## src/rtl/hazard_pkg.sv

```systemverilog
// hazard_pkg -- shared definitions for the pipeline hazard controller.
//   state_t      : controller FSM states (RUN / DRAIN / HALTED, encoding 3 illegal)
//   DRAIN_CYCLES : number of cycles spent in DRAIN before freezing
//   REG_ZERO     : architectural zero register index (never a real dependency)
package hazard_pkg;

    typedef enum logic [1:0] {
        RUN    = 2'd0,
        DRAIN  = 2'd1,
        HALTED = 2'd2
    } state_t;

    localparam int         DRAIN_CYCLES = 3;
    localparam logic [4:0] REG_ZERO     = 5'd0;

endpackage

```

## src/rtl/sat_counter16.sv

```systemverilog
// sat_counter16 -- 16-bit event counter that sticks at 16'hFFFF.
// Ports:
//   clk     : clock, counts on the rising edge
//   rst     : asynchronous active-low clear
//   inc_i   : count this cycle
//   count_o : current count
module sat_counter16 (
    input  logic        clk,
    input  logic        rst,
    input  logic        inc_i,
    output logic [15:0] count_o
);

    logic [15:0] count_q;
    logic [15:0] count_d;

    always_comb begin
        count_d = count_q;
        if (inc_i && (count_q != 16'hFFFF)) begin
            count_d = count_q + 16'd1;
        end
    end

    always_ff @(posedge clk or negedge rst) begin
        if (!rst) begin
            count_q <= 16'd0;
        end else begin
            count_q <= count_d;
        end
    end

    assign count_o = count_q;

endmodule

```

## src/rtl/hazard_ctrl.sv

```systemverilog
// hazard_ctrl -- load-use stall, taken-branch flush and halt/drain control
// for a 5-stage pipeline.
// Optional feature macro: HAZARD_STATS_EN (adds saturating stall/flush counters).
// Ports:
//   clk, rst            : clock, asynchronous active-low reset
//   i_ID_rs, i_ID_rt    : source register fields of the instruction in ID
//   i_EX_rt             : destination (rt) of the instruction in EX
//   i_EX_MemRead        : instruction in EX is a load
//   i_ID_Branch_Taken   : branch/jump resolved taken in ID
//   i_ID_Halt           : halt decoded in ID
//   i_Resume            : debug request to leave HALTED
//   o_Stall             : insert NOP into ID/EX
//   o_PC_Write          : PC update enable
//   o_IF_ID_Write       : IF/ID update enable
//   o_IF_ID_Flush       : clear IF/ID to NOP
//   o_Halted            : pipeline drained and frozen
//   o_State             : current FSM state
//   o_Stall_Count       : load-use stall cycles (HAZARD_STATS_EN only)
//   o_Flush_Count       : flush cycles (HAZARD_STATS_EN only)
module hazard_ctrl
    import hazard_pkg::*;
(
    input  logic        clk,
    input  logic        rst,
    input  logic [4:0]  i_ID_rs,
    input  logic [4:0]  i_ID_rt,
    input  logic [4:0]  i_EX_rt,
    input  logic        i_EX_MemRead,
    input  logic        i_ID_Branch_Taken,
    input  logic        i_ID_Halt,
    input  logic        i_Resume,
    output logic        o_Stall,
    output logic        o_PC_Write,
    output logic        o_IF_ID_Write,
    output logic        o_IF_ID_Flush,
    output logic        o_Halted,
    output logic [1:0]  o_State
`ifdef HAZARD_STATS_EN
    ,
    output logic [15:0] o_Stall_Count,
    output logic [15:0] o_Flush_Count
`endif
);

    // DRAIN is entered with the counter at DRAIN_CYCLES-1 and exits after it
    // reaches zero, giving exactly DRAIN_CYCLES cycles in DRAIN.
    localparam logic [1:0] DRAIN_LOAD = 2'(DRAIN_CYCLES - 1);

    state_t     state_q, state_d;
    logic [1:0] drain_cnt_q, drain_cnt_d;

    logic load_use;
    logic stall_c, pc_write_c, if_id_write_c, flush_c, halted_c;
    logic stall_evt;

    assign load_use = i_EX_MemRead && (i_EX_rt != REG_ZERO) &&
                      ((i_EX_rt == i_ID_rs) || (i_EX_rt == i_ID_rt));

    always_comb begin
        state_d       = state_q;
        drain_cnt_d   = drain_cnt_q;
        stall_c       = 1'b0;
        pc_write_c    = 1'b1;
        if_id_write_c = 1'b1;
        flush_c       = 1'b0;
        halted_c      = 1'b0;
        stall_evt     = 1'b0;

        case (state_q)
            RUN: begin
                // Priority: load-use, then halt (wins over a same-cycle
                // branch), then taken branch.
                if (load_use) begin
                    stall_c       = 1'b1;
                    pc_write_c    = 1'b0;
                    if_id_write_c = 1'b0;
                    stall_evt     = 1'b1;
                end else if (i_ID_Halt) begin
                    // The halt itself moves on into EX; fetch is frozen.
                    pc_write_c    = 1'b0;
                    if_id_write_c = 1'b0;
                    state_d       = DRAIN;
                    drain_cnt_d   = DRAIN_LOAD;
                end else if (i_ID_Branch_Taken) begin
                    flush_c = 1'b1;
                end
            end

            DRAIN: begin
                stall_c       = 1'b1;
                pc_write_c    = 1'b0;
                if_id_write_c = 1'b0;
                if (drain_cnt_q == 2'd0) begin
                    state_d = HALTED;
                end else begin
                    drain_cnt_d = drain_cnt_q - 2'd1;
                end
            end

            HALTED: begin
                halted_c      = 1'b1;
                stall_c       = 1'b1;
                pc_write_c    = 1'b0;
                if_id_write_c = 1'b0;
                if (i_Resume) begin
                    // Discard whatever sat in IF/ID while frozen and restart fetch.
                    flush_c    = 1'b1;
                    pc_write_c = 1'b1;
                    state_d    = RUN;
                end
            end

            default: begin
                // Illegal encoding: hold the pipeline for one cycle, recover to RUN.
                stall_c       = 1'b1;
                pc_write_c    = 1'b0;
                if_id_write_c = 1'b0;
                state_d       = RUN;
                drain_cnt_d   = 2'd0;
            end
        endcase
    end

    always_ff @(posedge clk or negedge rst) begin
        if (!rst) begin
            state_q     <= RUN;
            drain_cnt_q <= 2'd0;
        end else begin
            state_q     <= state_d;
            drain_cnt_q <= drain_cnt_d;
        end
    end

    // Control outputs are forced inactive while reset is held, including the
    // otherwise-combinational RUN defaults.
    assign o_Stall       = rst & stall_c;
    assign o_PC_Write    = rst & pc_write_c;
    assign o_IF_ID_Write = rst & if_id_write_c;
    assign o_IF_ID_Flush = rst & flush_c;
    assign o_Halted      = rst & halted_c;
    assign o_State       = state_q;

`ifdef HAZARD_STATS_EN
    logic stall_inc, flush_inc;
    assign stall_inc = rst & stall_evt;
    assign flush_inc = o_IF_ID_Flush;

    sat_counter16 u_stall_cnt (
        .clk     (clk),
        .rst     (rst),
        .inc_i   (stall_inc),
        .count_o (o_Stall_Count)
    );

    sat_counter16 u_flush_cnt (
        .clk     (clk),
        .rst     (rst),
        .inc_i   (flush_inc),
        .count_o (o_Flush_Count)
    );
`else
    logic unused_stall_evt;
    assign unused_stall_evt = stall_evt;
`endif

endmodule

```

## config.mk

```make
export PLATFORM = ihp-sg13g2
export DESIGN_NAME = hazard_ctrl
export DESIGN_NICKNAME = d
export VERILOG_FILES = /design/src/rtl/hazard_pkg.sv /design/src/rtl/sat_counter16.sv /design/src/rtl/hazard_ctrl.sv
export SDC_FILE = /design/constraint.sdc
export NUM_CORES = 1
export LEC_CHECK = 0
export ABC_AREA = 1
export BUFFER_PORTS_ARGS = -buffer_cell sg13g2_buf_1
export CELL_PAD_IN_SITES_DETAIL_PLACEMENT = 1
export CELL_PAD_IN_SITES_GLOBAL_PLACEMENT = 2
export CORE_AREA = 18 18 81 84
export CTS_CLUSTER_DIAMETER = 100
export DETAILED_ROUTE_END_ITERATION = 8
export DIE_AREA = 0 0 99 102
export GPL_TIMING_DRIVEN = 0
export HOLD_SLACK_MARGIN = 0.05
export PLACE_DENSITY = 0.68
export SYNTH_ARGS = -nofsm -noshare
export SYNTH_HDL_FRONTEND = slang
export SYNTH_SLANG_ARGS = --single-unit
```

## constraint.sdc

```tcl
create_clock -name clk -period 2.25 [get_ports clk]
set_clock_uncertainty 0.2 [all_clocks]
set_input_delay 0.3375 -clock clk [delete_from_list [all_inputs] [get_ports clk]]
set_output_delay 0.3375 -clock clk [all_outputs]
set_load 0.01 [all_outputs]
```

==> results of run 1 <==
-- report_power, final --
group | total [W] | internal [W] | switching [W]
sequential | 0.000169 | 0.000147 | 0.0000227
clock | 0.0000423 | 0.0000259 | 0.0000162
combinational | 0.000177 | 0.0000704 | 0.000106
total | 0.000388 | 0.000243 | 0.000145
-- per-layer routing --
layer | vias up | share of wire | track usage
Metal3 | 2 | 0.34 | 0.0342
Metal5 | - | 0 | 0
Metal4 | 0 | 0.0040 | 0
Metal2 | 177 | 0.65 | 0.0903
Metal1 | 263 | - | -
-- worst paths after layout --
path                                startpoint              to  slack, ps  depth (start not counted)
worst max register to register      o_State[0]  drain_cnt_q[1]       1160                          8
worst min register to register  drain_cnt_q[1]  drain_cnt_q[1]        140                          2
worst max-delay path                i_EX_rt[3]      o_PC_Write        550                         11
min in group asynchronous                  rst      o_State[0]        270                          1
worst min-delay path            drain_cnt_q[1]  drain_cnt_q[1]        140                          2
max in group asynchronous                  rst  drain_cnt_q[1]       1560                          1
-- logic make-up (layout without fill, tap and decap cells) --
group,after synthesis,in the layout,synth area share
XOR/XNOR,10,10,0.193
AO/OA/AOI/OAI,4,4,0.0554
AND/OR/NAND/NOR,40,40,0.434
buffers and inverters,8,38,0.0578
flip-flops,4,4,0.260
-- cells in the final DEF (no fill, tap or decap), types with 3 or more instances in the layout --
master / instances
sg13g2_xor2_1: 3
sg13g2_nand2_1: 16
sg13g2_nor2_2: 3
sg13g2_buf_1: 27
sg13g2_nand3_1: 3
sg13g2_inv_1: 8
sg13g2_buf_2: 3
sg13g2_xnor2_1: 7
sg13g2_nor2_1: 11
sg13g2_nand2_2: 4
sg13g2_dfrbpq_1: 4
-- registers in the layout (all words and copies together) (netlist names) --
register	cells
drain_cnt_q	2
o_State	2
-- through the flow --
stage               cells  setup slack (ps)
floorplan              66               839
global placement       93               576
detailed placement     93               525
CTS                    96               520
global route           96               415
finish                 96               553
-- final cells by class --
type | instances | area (sq um)
Fill cell | 336 | 3030
Multi-Input combinational cell | 54 | 513
Clock buffer | 3 | 27.2
Inverter | 8 | 43.5
Timing Repair Buffer | 27 | 196
Sequential cell | 4 | 196
-- worst min-delay path, cell delays in order, from the launching register on --
cell and delay (ps):
sg13g2_dfrbpq_1 200, sg13g2_nand2_1 60, sg13g2_nand2_1 40
==> run metrics, run 1 <==
pin count of the biggest net entering global routing 6; kind of critical path in2out; buffering stage count on the worst path with inverters included 2; leakage power summed over all cells 180 nW; # resized after CTS 0; cell area power density 398 nW/um^2; hold_ws 137 ps; number of hold-slack violations in the final timing report 0; flop and latch count out of synthesis 4; kind of path behind the tightest hold check reg2reg; core footprint 4010 sq um; post-synth net total 87; Crit path arrival time 1160 ps; final cell area excluding filler cells 976 sq um; number of buffers inserted by port buffering 27; initial standard-cell utilization of the core 0.188; TritonCTS clock tree done; result of the run finished, final reports clean; final setup violation count 0; drt first pass iters 3; via count of the first global-routing pass 506; max-fanout violation count 0; half-perimeter wire length after detailed placement 1830 um; drt first-iter violations 14; tightest slew margin relative to the limit 0.932; wire length of the first global-routing pass 3100 um; number of max-slew violations in the final report 0; detailed-route via count 442; endpoint class of the critical path output port; fraction of the cycle the final worst path needs 0.754; Total Wirelength 2000 um; number of antenna violations at the first check in global routing 0; Peak VDD IR 3900 uV; die area 10100 sq um; area share of the largest cell type after synthesis 0.260; insertion delay to the later sink of the worst-skew pair 130 ps; all-layer global routing usage 0.0296; required time of the worst setup path 1710 ps; setup fix buffers added after clock tree synthesis 0; number of distinct library cells after synthesis 14; Worst path slowest cell sg13g2_xnor2_1; share of the core filled with cells 0.243; maximum buffer depth of the clock tree 2; number of top-level pins 28; list of most frequent post-synthesis cells sg13g2_nand2_1, sg13g2_nor2_1, sg13g2_inv_1; largest delay contributor family on the critical path simple AND/OR/NAND/NOR gates; worst-path fanout max 4; number of vias per cell 4.60; detailed-routed wire length on Metal4 8 um; delay contributed by the slowest stage of the critical path 110 ps; share of final-layout standard cells stronger than drive strength 1 0.115; Final GP Congestion 0.527; maximum level of the CTS H-tree 1; post-CTS clock slew at the launch and capture registers of the worst setup and hold paths 30 ps; fraction of the yosys area taken by sequential cells 0.260; count of hold-fix buffers inserted at cts 0; synthesized area divided by synthesized cell count 11.4 sq um; number of clock sinks 4; most common cell in the synthesized netlist sg13g2_nand2_1; Total Power Consumption 0.000388 W; Die Height 102 um; wire length on Metal3 684 um; number of diodes added for antenna fixing 0; commonest register cell after synthesis sg13g2_dfrbpq_1; chain of cells forming the critical path buf_1 > xnor2_1 > nand2_1 > nor2_1 > nand2_1 > nand2_1 > nand2_2 > and2_1 > nand2_1 > nand2_1 > buf_1; CP most frequent cell sg13g2_nand2_1; count of max-cap constraint violations 0; number of synthesis warnings 1; setup repair after global routing missed its margin false; post-route Metal2 wirelength 1300 um; count of nets left with antenna violations after detail routing 0; Gate Count Post-Synth 66; maximum frequency from static timing analysis 589 MHz; area growth from synthesis to layout 29.6%; die width 99 um; Wirelength per Cell 20.8 um; num rows 17; DRC Markers 0; leading cell types by total area after synthesis sg13g2_dfrbpq_1, sg13g2_nand2_1, sg13g2_xnor2_1; Slew @ Worst Pin 171 ps; CTS root buf sg13g2_buf_2; Yosys top cell by area sg13g2_dfrbpq_1; placed standard-cell area 949 sq um; final global-route overflow total 0; Total Negative Setup Slacks 0 ps; number of nets in the layout 119; clock period minus final worst setup slack 1700 ps; post-synth design cell area 753 sq um; startpoint type of the worst setup path input port; tap cell count 0; clock buffer count from CTS 3
(Power assumes the default switching activity.)
==> run 2: changes to the inputs <==
==> constraint.sdc (replaced) <==
create_clock -name clk -period 1.6 [get_ports clk]
set_clock_uncertainty 0.2 [all_clocks]
set_input_delay 0.24 -clock clk [delete_from_list [all_inputs] [get_ports clk]]
set_output_delay 0.24 -clock clk [all_outputs]
set_load 0.01 [all_outputs]
==> run 2 against run 1 <==
  * Critical path depth unchanged
  * Cell area up 0.56%
  * Global-route usage unchanged
  * Final cell count unchanged
  * Total power up 42%
  * Via count down 1.4%
==> run metrics, run 2 (synthesized netlist as in run 1, its figures left out) <==
maximum buffer depth of the clock tree 2 (unchanged); Total Power Consumption 0.000551 W (+42%); tap cell count 0 (unchanged); initial standard-cell utilization of the core 0.188 (unchanged); worst-path fanout max 4 (unchanged); start point of the worst min-delay path i_Resume; TritonCTS clock tree done; number of max-slew violations in the final report 0 (unchanged); Die Height 102 um (unchanged); filler instances 336 (unchanged); depth of the worst hold-timing path 2 (unchanged); Crit path arrival time 1030 ps (-130 ps); share of final-layout standard cells stronger than drive strength 1 0.146 (+0.0313); die width 99 um (unchanged); count of nets left with antenna violations after detail routing 0 (unchanged); final setup violation count 0 (unchanged); max-fanout violation count 0 (unchanged); count of max-cap constraint violations 0 (unchanged); Total Wirelength 1990 um (about the same); number of vias per cell 4.54 (-1.4%); endpoint class of the critical path output port; number of diodes added for antenna fixing 0 (unchanged); endpoint of the worst hold path o_State[1]; register-to-register path setup slack 510 ps (-650 ps); commonest cells after routing, fill and taps aside sg13g2_buf_1, sg13g2_nand2_1, sg13g2_nor2_1; Wirelength per Cell 20.8 um (about the same); leakage power summed over all cells 180 nW (about the same); maximum level of the CTS H-tree 1 (unchanged); Slew @ Worst Pin 171 ps (unchanged); area growth from synthesis to layout 30.4%; number of buffers inserted by port buffering 27 (unchanged); number of top-level pins 28 (unchanged); all-layer global routing usage 0.0296 (unchanged); clock period minus final worst setup slack 1470 ps; half-perimeter wire length after detailed placement 1830 um (unchanged); setup repair after global routing missed its margin false; num rows 17 (unchanged); Final GP Congestion 0.527 (unchanged); detailed-route via count 436 (-1.4%); maximum frequency from static timing analysis 682 MHz; count of hold-fix buffers inserted at cts 0 (unchanged); number of cells on the worst reg-to-reg path 8 (unchanged); drt first pass iters 3 (unchanged); DRC Markers 0 (unchanged); kind of critical path in2out; reg-to-reg startpoint o_State[0]; Total Negative Setup Slacks 0 ps (unchanged); number of hold-slack violations in the final timing report 0 (unchanged); via count of the first global-routing pass 506 (unchanged); tightest slew margin relative to the limit 0.932 (unchanged); clock buffer count from CTS 3 (unchanged); Peak VDD IR 5490 uV (+41%); result of the run finished, final reports clean; kind of path behind the tightest hold check in2reg; drt first-iter violations 14 (unchanged); number of antenna violations at the first check in global routing 0 (unchanged); setup fix buffers added after clock tree synthesis 0 (unchanged); die area 10100 sq um (unchanged); capture point of the worst reg-to-reg path drain_cnt_q[1]; startpoint type of the worst setup path input port; pin count of the biggest net entering global routing 6 (unchanged); core footprint 4010 sq um (unchanged); # resized after CTS 0 (unchanged); required time of the worst setup path 1160 ps (-550 ps); cell area power density 561 nW/um^2 (+41%); post-CTS clock slew at the launch and capture registers of the worst setup and hold paths 30 ps (about the same); CTS root buf sg13g2_buf_2; insertion delay to the later sink of the worst-skew pair 130 ps (about the same); final global-route overflow total 0 (unchanged); fraction of the cycle the final worst path needs 0.917; number of clock sinks 4 (unchanged); commonest non-fill, non-tap cell in the layout sg13g2_buf_1; wire length of the first global-routing pass 3100 um (unchanged); number of nets in the layout 119 (unchanged)
-- run 2: cell types whose count changed in the layout (fill, tap and decap cells not counted) --
cell / previous run / this run
sg13g2_and2_2: 0 / 1
sg13g2_buf_2: 3 / 5
sg13g2_and2_1: 1 / 0
sg13g2_buf_1: 27 / 25
-- run 2: metrics by stage --
step            util  instances  hold WS [ps]  instance area (sq um)  setup slack (ps)
6_report       0.245         96          70.5                    982               133
2_1_floorplan      -         66          85.5                    753               384
3_3_place_gp   0.237         93           117                    949               121
5_1_grt        0.245         96          70.2                    982              1.62
3_5_place_dp   0.237         93           132                    949              69.8
4_1_cts        0.243         96          68.5                    976              64.8
-- run 2: worst max-delay path by stage --
stage | slack [ps] | endpoint | startpoint | depth (start not counted)
2_1_floorplan | 380 | o_PC_Write | i_EX_rt[3] | 9
3_3_place_gp | 120 | o_PC_Write | i_EX_rt[3] | 11
3_5_place_dp | 70 | o_PC_Write | i_EX_rt[3] | 11
4_1_cts | 60 | o_PC_Write | i_EX_rt[3] | 11
5_1_grt | 2 | o_PC_Write | i_EX_rt[0] | 11
6_report | 130 | o_PC_Write | i_EX_rt[0] | 11
-- run 2: area by class of cell --
cell class,count,area (sq um),share of cell area
Clock buffer,3,27.2,0.0277
Inverter,8,43.5,0.0444
Timing Repair Buffer,27,200,0.203
Multi-Input combinational cell,54,515,0.525
Sequential cell,4,196,0.200
-- run 2: worst max-delay path, cell delays in order --
cell and delay [ps]:
sg13g2_buf_1 90, sg13g2_xnor2_1 110, sg13g2_nand2_1 60, sg13g2_nor2_1 70, sg13g2_nand2_1 60, sg13g2_nand2_1 50
sg13g2_nand2_2 50, sg13g2_and2_2 100, sg13g2_nand2_1 50, sg13g2_nand2_1 60, sg13g2_buf_2 90
-- run 2: power breakdown --
group / internal, W / switching [W] / total (W)
registers: 0.000206 / 0.0000319 / 0.000238
clock network: 0.0000365 / 0.0000228 / 0.0000595
logic: 0.000104 / 0.000149 / 0.000253
total: 0.000347 / 0.000204 / 0.000551
-- run 2: per-layer routing --
layer | vias to the layer above | global-route usage | wire length, um
Metal1 | 263 | - | -
Metal2 | 173 | 0.0903 | 1310
Metal3 | 0 | 0.0342 | 682
Metal4 | 0 | 0 | 0
Metal5 | - | 0 | 0
==> run 3: changes to the inputs <==
--- a/config.mk
+++ b/config.mk
@@ -10,6 +10,7 @@
 export CELL_PAD_IN_SITES_DETAIL_PLACEMENT = 1
 export CELL_PAD_IN_SITES_GLOBAL_PLACEMENT = 2
 export CORE_AREA = 18 18 81 84
+export CTS_BUF_LIST = sg13g2_buf_16
 export CTS_CLUSTER_DIAMETER = 100
 export DETAILED_ROUTE_END_ITERATION = 8
 export DIE_AREA = 0 0 99 102
==> run 3 against run 2 <==
  * Die area unchanged
  * Critical path depth unchanged
  * Maximum frequency about the same
  * Non-clock buffer count unchanged
  * Total power is 47% higher
  * Final cell count stayed put
  * Via count is the same
  * Highest routed layer unchanged
==> run metrics, run 3 (synthesized netlist as in run 1, its figures left out) <==
required time of the worst setup path 1160 ps (about the same); setup slack after layout 133 ps (-0.00200 ps); number of top-level pins 28 (unchanged); number of clock sinks 4 (unchanged); DRC Markers 0 (unchanged); via count of the first global-routing pass 515 (+1.8%); drt first pass iters 2 (-1); number of vias per cell 4.54 (unchanged); filler instances 326 (-3.0%); kind of path behind the tightest hold check in2reg; post-CTS clock slew at the launch and capture registers of the worst setup and hold paths 20 ps (about the same); endpoint class of the critical path output port; number of buffers inserted by port buffering 27 (unchanged); Peak VDD IR 5530 uV (+0.78%); worst-path fanout max 4 (unchanged); final global-route overflow total 0 (unchanged); final cell area excluding filler cells 1090 sq um (+11%); Total Power Consumption 0.000811 W (+47%); fraction of the cycle the final worst path needs 0.917 (about the same); placed standard-cell area 949 sq um (unchanged); result of the run finished, final reports clean; Die Height 102 um (unchanged); tap cell count 0 (unchanged); detailed-routed wire length on Metal4 0 um (unchanged); maximum frequency from static timing analysis 682 MHz (about the same); all-layer global routing usage 0.0293 (-0.000313); Crit path arrival time 1030 ps (about the same); pin count of the biggest net entering global routing 6 (unchanged); count of max-cap constraint violations 0 (unchanged); commonest cells after routing, fill and taps aside sg13g2_buf_1, sg13g2_nand2_1, sg13g2_nor2_1; setup fix buffers added after clock tree synthesis 0 (unchanged); area growth from synthesis to layout 44.8%; core footprint 4010 sq um (unchanged); tightest slew margin relative to the limit 0.932 (about the same); Slew @ Worst Pin 170 ps (-0.203 ps); maximum buffer depth of the clock tree 2 (unchanged); TritonCTS clock tree done; leakage power summed over all cells 177 nW (-1.5%); kind of critical path in2out; number of nets in the layout 119 (unchanged); num rows 17 (unchanged); clock period minus final worst setup slack 1470 ps (+0.00200 ps); number of antenna violations at the first check in global routing 0 (unchanged); startpoint type of the worst setup path input port; Total Wirelength 1960 um (-1.5%); clock buffer count from CTS 3 (unchanged); cell area power density 744 nW/um^2 (+33%); number of diodes added for antenna fixing 0 (unchanged); detailed-route via count 436 (unchanged); count of nets left with antenna violations after detail routing 0 (unchanged); hold_ws 91.4 ps (+20.9 ps); die area 10100 sq um (unchanged); number of max-slew violations in the final report 0 (unchanged); final setup violation count 0 (unchanged); Wirelength per Cell 20.5 um (-1.5%); insertion delay to the later sink of the worst-skew pair 110 ps (-20 ps); share of final-layout standard cells stronger than drive strength 1 0.146 (unchanged); initial standard-cell utilization of the core 0.188 (unchanged); maximum level of the CTS H-tree 1 (unchanged); setup repair after global routing missed its margin false; die width 99 um (unchanged); post-route Metal2 wirelength 1270 um (-3.3%); Final GP Congestion 0.527 (unchanged); commonest non-fill, non-tap cell in the layout sg13g2_buf_1; CTS root buf sg13g2_buf_16; worst slack at placement 69.8 ps (unchanged); number of hold-slack violations in the final timing report 0 (unchanged); drt first-iter violations 14 (unchanged); wire length of the first global-routing pass 3080 um (-0.48%); half-perimeter wire length after detailed placement 1830 um (unchanged); wire length on Metal3 696 um (+2.1%); Total Negative Setup Slacks 0 ps (unchanged); max-fanout violation count 0 (unchanged)
==> run 3: changes by cell type in the layout (fill, tap and decap cells not counted) <==
cell and change:
sg13g2_buf_2 -3, sg13g2_buf_16 +3
==> run 3: final timing paths <==
path | start | slack, ps | cells past startpoint | end
worst max-delay path | i_EX_rt[0] | 130 | 11 | o_PC_Write
max in group asynchronous | rst | 1000 | 1 | drain_cnt_q[0]
min in group asynchronous | rst | 180 | 1 | o_State[1]
worst max register to register | o_State[0] | 530 | 8 | drain_cnt_q[1]
worst min-delay path | i_Resume | 90 | 2 | o_State[1]
worst min register to register | drain_cnt_q[1] | 140 | 2 | drain_cnt_q[1]
==> run 3: cell type report <==
| cell class | count | area (sq um) | share of cell area |
|---|---|---|---|
| Clock buffer | 3 | 136 | 0.125 |
| Multi-Input combinational cell | 54 | 515 | 0.473 |
| Timing Repair Buffer | 27 | 200 | 0.183 |
| Inverter | 8 | 43.5 | 0.0399 |
| Sequential cell | 4 | 196 | 0.180 |
==> run 3: metrics by stage <==
| step | std cells | utilization |
|---|---|---|
| after floorplan | 66 | - |
| after global placement | 93 | 0.237 |
| after detailed placement | 93 | 0.237 |
| after CTS | 96 | 0.271 |
| after global routing | 96 | 0.272 |
| final | 96 | 0.272 |
==> run 3: routing by layer <==
layer	vias up	GRT usage	part of all wire
Metal1	263	-	-
Metal4	0	0	0
Metal2	173	0.0856	0.65
Metal5	-	0	0
Metal3	0	0.0368	0.35
==> run 3: worst max-delay path, cell delays in order <==
cell and delay (ps):
sg13g2_buf_1 90, sg13g2_xnor2_1 110, sg13g2_nand2_1 60, sg13g2_nor2_1 70
sg13g2_nand2_1 60, sg13g2_nand2_1 50, sg13g2_nand2_2 50, sg13g2_and2_2 100
sg13g2_nand2_1 50, sg13g2_nand2_1 60, sg13g2_buf_2 90
==> run 3: what timing repair did <==
action / 4_1_cts / 5_1_grt
gates resized for setup: 0 / 3
hold buffers: 0 / 0
endpoints found under the setup margin: 0 / 1
==> run 3: power breakdown <==
group          internal [W]  switching (W)  total [W]
logic              0.000104       0.000148   0.000252
registers          0.000207      0.0000328   0.000239
clock network      0.000271      0.0000482   0.000320
total              0.000582       0.000229   0.000811
